### src/rtl/cpu.sv
// -----------------------------------------------------------------------------
// cpu : single-cycle 32-bit MIPS-style core
//
// One instruction completes per clk. Instruction and data memories sit outside
// the core: the core presents pc and receives instr in the same cycle, and
// presents aluout/writedata/memwrite and receives readdata in the same cycle.
// Internally: PC register, 32x32 register file, ALU, main and ALU decoders.
//
// Ports
//   clk        in   1  clock, all state updates on posedge
//   reset      in   1  asynchronous active-low reset (0 = reset)
//   pc         out  N  address of the current instruction (registered)
//   instr      in   N  instruction at pc
//   memwrite   out  1  data-memory write enable (SW only, 0 during reset)
//   aluout     out  N  ALU result, also the data-memory address for lw/sw
//   writedata  out  N  store data = RF[rt]
//   readdata   in   N  data-memory read data at aluout
// -----------------------------------------------------------------------------
module cpu #(
    parameter int              N        = 32,
    parameter logic [N-1:0]    RESET_PC = '0
) (
    input  logic         clk,
    input  logic         reset,
    output logic [N-1:0] pc,
    input  logic [N-1:0] instr,
    output logic         memwrite,
    output logic [N-1:0] aluout,
    output logic [N-1:0] writedata,
    input  logic [N-1:0] readdata
);

    localparam logic [5:0] OP_RTYPE = 6'd0;
    localparam logic [5:0] OP_LW    = 6'd1;
    localparam logic [5:0] OP_SW    = 6'd2;
    localparam logic [5:0] OP_ADDI  = 6'd3;
    localparam logic [5:0] OP_BEQ   = 6'd4;
    localparam logic [5:0] OP_J     = 6'd5;

    typedef enum logic [2:0] {
        ALU_ADD,
        ALU_SUB,
        ALU_AND,
        ALU_OR,
        ALU_SLT
    } alu_op_t;

    // Instruction fields
    logic [5:0]   w_op;
    logic [4:0]   w_rs;
    logic [4:0]   w_rt;
    logic [4:0]   w_rd;
    logic [5:0]   w_funct;
    logic [N-1:0] w_imm;
    logic [25:0]  w_target;

    assign w_op     = instr[31:26];
    assign w_rs     = instr[25:21];
    assign w_rt     = instr[20:16];
    assign w_rd     = instr[15:11];
    assign w_funct  = instr[5:0];
    assign w_imm    = {{(N-16){instr[15]}}, instr[15:0]};
    assign w_target = instr[25:0];

    // State
    logic [N-1:0] r_pc;
    logic [N-1:0] r_rf [0:31];

    // Register file reads; entry 0 is never written so it always reads 0.
    logic [N-1:0] w_rs_val;
    logic [N-1:0] w_rt_val;

    assign w_rs_val = r_rf[w_rs];
    assign w_rt_val = r_rf[w_rt];

    // Decoder
    alu_op_t      w_alu_op;
    logic         w_use_rt;     // ALU B operand from RF[rt] instead of imm
    logic         w_rf_we;
    logic [4:0]   w_rf_wa;
    logic         w_mem_to_rf;
    logic         w_is_sw;
    logic         w_is_beq;
    logic         w_is_j;

    always_comb begin
        w_alu_op    = ALU_ADD;
        w_use_rt    = 1'b0;
        w_rf_we     = 1'b0;
        w_rf_wa     = w_rt;
        w_mem_to_rf = 1'b0;
        w_is_sw     = 1'b0;
        w_is_beq    = 1'b0;
        w_is_j      = 1'b0;
        case (w_op)
            OP_RTYPE: begin
                w_use_rt = 1'b1;
                w_rf_wa  = w_rd;
                // Unknown funct behaves as a NOP: ALU still adds, no writeback.
                case (w_funct)
                    6'h20: begin w_alu_op = ALU_ADD; w_rf_we = 1'b1; end
                    6'h22: begin w_alu_op = ALU_SUB; w_rf_we = 1'b1; end
                    6'h24: begin w_alu_op = ALU_AND; w_rf_we = 1'b1; end
                    6'h25: begin w_alu_op = ALU_OR;  w_rf_we = 1'b1; end
                    6'h2A: begin w_alu_op = ALU_SLT; w_rf_we = 1'b1; end
                    default: ;
                endcase
            end
            OP_LW: begin
                w_rf_we     = 1'b1;
                w_mem_to_rf = 1'b1;
            end
            OP_SW:   w_is_sw = 1'b1;
            OP_ADDI: w_rf_we = 1'b1;
            OP_BEQ: begin
                w_use_rt = 1'b1;
                w_alu_op = ALU_SUB;
                w_is_beq = 1'b1;
            end
            OP_J:    w_is_j = 1'b1;
            default: ;
        endcase
    end

    // ALU
    logic [N-1:0] w_src_b;
    logic [N-1:0] w_alu_y;

    assign w_src_b = w_use_rt ? w_rt_val : w_imm;

    always_comb begin
        w_alu_y = '0;
        case (w_alu_op)
            ALU_ADD: w_alu_y = w_rs_val + w_src_b;
            ALU_SUB: w_alu_y = w_rs_val - w_src_b;
            ALU_AND: w_alu_y = w_rs_val & w_src_b;
            ALU_OR:  w_alu_y = w_rs_val | w_src_b;
            ALU_SLT: w_alu_y = {{(N-1){1'b0}}, ($signed(w_rs_val) < $signed(w_src_b))};
            default: w_alu_y = '0;
        endcase
    end

    // Next PC
    logic [N-1:0] w_pc_plus4;
    logic [N-1:0] w_pc_next;

    assign w_pc_plus4 = r_pc + N'(4);

    always_comb begin
        w_pc_next = w_pc_plus4;
        if (w_is_j)
            w_pc_next = {w_pc_plus4[N-1:N-4], w_target, 2'b00};
        else if (w_is_beq && (w_alu_y == '0))
            w_pc_next = w_pc_plus4 + {w_imm[N-3:0], 2'b00};
    end

    logic [N-1:0] w_rf_wd;
    assign w_rf_wd = w_mem_to_rf ? readdata : w_alu_y;

    always_ff @(posedge clk or negedge reset) begin
        if (!reset) begin
            r_pc <= RESET_PC;
        end else begin
            r_pc <= w_pc_next;
        end
    end

    always_ff @(posedge clk or negedge reset) begin
        if (!reset) begin
            for (int i = 0; i < 32; i++) begin
                r_rf[i] <= '0;
            end
        end else if (w_rf_we && (w_rf_wa != 5'd0)) begin
            r_rf[w_rf_wa] <= w_rf_wd;
        end
    end

    assign pc        = r_pc;
    assign aluout    = w_alu_y;
    assign writedata = w_rt_val;
    // Gated with reset so no store can reach memory while the core is held.
    assign memwrite  = w_is_sw & reset;

endmodule

### config.mk
export PLATFORM = ihp-sg13g2
export DESIGN_NAME = cpu
export DESIGN_NICKNAME = d
export VERILOG_FILES = /design/src/rtl/cpu.sv
export SDC_FILE = /design/constraint.sdc
export NUM_CORES = 2
export LEC_CHECK = 0
export BUFFER_PORTS_ARGS = -buffer_cell sg13g2_buf_4
export CAP_MARGIN = 30
export CORE_MARGIN = 18
export CORE_UTILIZATION = 41
export CTS_CLUSTER_DIAMETER = 80
export DETAILED_ROUTE_END_ITERATION = 8
export PLACE_DENSITY = 0.67
export SLEW_MARGIN = 0
export SYNTH_ARGS = -nofsm -noshare
export SYNTH_HDL_FRONTEND = slang
export SYNTH_SLANG_ARGS = --single-unit
### constraint.sdc
create_clock -name clk -period 4.3 [get_ports clk]
set_input_delay 0.43 -clock clk [delete_from_list [all_inputs] [get_ports clk]]
set_output_delay 0.43 -clock clk [all_outputs]
set_load 0.05 [all_outputs]
==> summary.md <==
| Metric | Value |
|---|---|
| Multi-input gate area | 0.06139 mm^2 |
| Post-DR vias/cell | 7.566 |
| Clock Pin Slew Worst Setup and Hold Paths | 20 ps |
| Die H | 580.2 um |
| Final setup fails | 0 |
| Cell Pwr Density | 190.3 mW/mm^2 |
| Relative slew slack | 69.31% |
| Failing checks | max-fanout violations |
| Area delta synth->final | 16.66% |
| CP arrival | 4570 ps |
| Remaining DRCs | 0 |
| Syn avg cell area | 18.10 um^2 |
| Max-fanout violation count | 1 |
| CTS tree | done |
| Initial antenna violation count | 1 |
| Register area | 0.05007 mm^2 |
| Yosys top cell area share | 41.24% |
| CP top delay family | simple AND/OR/NAND/NOR gates |
| Total detailed-routing wirelength | 348.5 mm |
| Seq/Total Area, Yosys | 41.24% |
| Clock root cell | buf_16 |
| Die width | 580.2 um |
| CP max FO | 8 |
| Largest net degree at the start of global routing | 17 |
| Status | finished, violations left |
| H-Tree Depth | 5 |
| Vias in the first global route | 58100 |
| Clock Skew | 17.76 ps |
| CP max stage delay | 250 ps |
| Placed wire-length estimate | 275.5 mm |
| Clock buffer depth | 4 |
| GRT Overall Usage | 12.83% |
| Rows | 143 |
| Synth top area cells | dfrbpq_1 (41%), mux4_1 (13%), mux2_1 (10%) |
| GR Overflow Total | 0 |
| Vias post-DR | 61370 |
| Synthesized cell area | 0.1214 mm^2 |
| Instance count of the mapped netlist | 6709 |
| FF-to-FF Start | r_rf[869]$_DFFE_PN0P_ |
| WP data required | 4580 ps |
| Global-route wire length before repair | 491.5 mm |
| Die ar. | 0.3366 mm^2 |
| Most frequent CP cell | buf_2 |
| Max Transition Viols Final | 0 |
| Worst setup path startpoint | instr[23] |
| Fin crit share | 99.72% |
| Starting Density | 41.30% |
| Fmax | 0.2332 GHz |
| Port buffer count | 160 |
| Worst Max-Slew Pin Slew | 769.6 ps |
| Max-cap viol count | 0 |
| Setup CP Type | primary input to flip-flop |
| CP max-delay cell | mux4_1 |
| Clock latency on the worst-skew pair | 430 ps |
| CP Launch Type | primary input |
| Top post-synthesis cells by count | dfrbpq_1 (1022), nand2_1 (1017), o21ai_1 (999) |
| Peak VDD IR | 7.600 mV |
| Cell accounting for the most synthesized area | dfrbpq_1 |
| Tap Cells | 0 |
| Leak | 10580 nW |
| CTS Sinks | 1022 |
| DR iter-0 viols | 5512 |
| Wire length per cell | 42.97 um |
| # diodes | 0 |
| Fillers | 16250 |
| RSZ-0062 raised after global routing | yes |
| Hold_sp | instr[2] |
| Hold crit path type | primary input to flip-flop |
| Num CTS Buffers | 179 |
| Final Hold Fails | 0 |
| Distinct cell type count after synthesis | 40 |
| Cts hold-fix bufs | 0 |
| Share of cells above drive strength 1 | 13.09% |
| Most common cell in the synthesized netlist | dfrbpq_1 |
| Nets@finish | 8170 |
| Final Util | 48.18% |
| Post-layout min period | 4288 ps |
| DRT Pass-1 Iters | 5 |
| Crit. End Element | flip-flop |
| WP buf/inv | 13 |
| Final GP Congestion | 0.5768 |
| I/O pin cnt | 163 |
| Syn. warnings | 1 |
| ANT nets after route | 0 |
| Core Box Area | 0.2940 mm^2 |
| Total power | 26.95 mW |
| Register bit total from synthesis | 1022 |
| Main synth FF type | dfrbpq_1 |
logic make-up after synthesis:
| family | Yosys count | synth area share (%) |
|---|---|---|
| AOI/OAI and AO/OA | 1404 | 11.27 |
| and+or+nand+nor | 2140 | 14.95 |
| other | 1 | 0.005978 |
| xor gates and xnor gates | 65 | 0.7772 |
| DFF | 1022 | 41.24 |
| buffers and inverters | 975 | 8.380 |
| muxes | 1102 | 23.38 |
power by group:
group	internal [mW]	switching, mW	total (mW)
combinational	1.87	2.18	4.04
clock	6.20	3.10	9.31
sequential	13.4	0.225	13.6
total	21.4	5.50	27.0
metrics by stage:
stage / hold slack (ps) / setup WS, ps / instances / TNS [ps] / area, um^2
2_1_floorplan: 270.0 / -3.033 / 6710 / -3.033 / 121500
3_3_place_gp: 281.1 / -653.6 / 7837 / -78800 / 131500
3_5_place_dp: 286.8 / -717.9 / 7840 / -114680 / 131500
4_1_cts: 78.96 / -0.6377 / 8052 / -0.6377 / 140200
5_1_grt: 69.94 / -84.97 / 8111 / -180.7 / 141600
6_report: 232.3 / 11.90 / 8111 / 0 / 141600
flip-flops by register name (all words and copies together), names as in the netlist:
register	flops
r_rf	992
pc	30
cells in the final DEF, fill, tap and decap left out, types with 65 or more instances in the layout:
cell and n:
buf_1 1339, dfrbpq_1 1018, nand2_1 1014, o21ai_1 999, mux2_1 680, mux4_1 420
buf_2 299, buf_4 264, nor2_1 262, buf_16 198, buf_8 186, nand3_1 158
a21oi_1 135, and2_1 106, nand2b_1 95, a22oi_1 94, nor3_1 93, inv_1 82
a221oi_1 73, a21o_1 72, nand4_1 65
routing by layer:
layer | routed length [um] | part of all wire (%) | GRT usage, % | vias up
Metal1 | - | - | - | 28020
Metal2 | 159200 | 46 | 29.65 | 29920
Metal3 | 158200 | 45 | 21.10 | 3319
Metal4 | 29510 | 8.5 | 1.326 | 108
Metal5 | 1575 | 0.45 | 0.08994 | -
worst reg2reg max path, delay by kind of cell (launching register included):
family | cells | stage delay (ps)
buffers and inverters | 10 | 1120
flip-flops | 1 | 230
XOR/XNOR | 1 | 110
multiplexers | 1 | 140
AND/OR/NAND/NOR | 10 | 1530
AO/OA/AOI/OAI | 7 | 930
cell type report:
type,count,area share (%)
repair buffers,2102,15.06
multi-input cells,4711,43.35
tie cells,2,0.01025
clock inverters,4,0.01794
flip-flops and latches,1022,35.36
inverters,86,0.3485
clock buffers,184,5.862
timing repair:
action	in CTS	in global routing
gates cloned	0	0
pin swaps	20	91
endpoints found under the setup margin	43	43
setup buffers	24	66
gates resized for setup	56	171
final timing paths:
path | endpoint | slack (ps) | cells after the start
setup / recovery | pc[4]$_DFF_PN0_ | 10 | 32
hold / removal | pc[4]$_DFF_PN0_ | 230 | 3
setup reg to reg | pc[4]$_DFF_PN0_ | 120 | 29
hold reg to reg | r_rf[842]$_DFFE_PN0P_ | 290 | 2
max in group asynchronous | pc[5]$_DFF_PN0_ | 2540 | 7
min in group asynchronous | r_rf[387]$_DFFE_PN0P_ | 340 | 1
No activity file was read; power rests on OpenSTA's default activity.
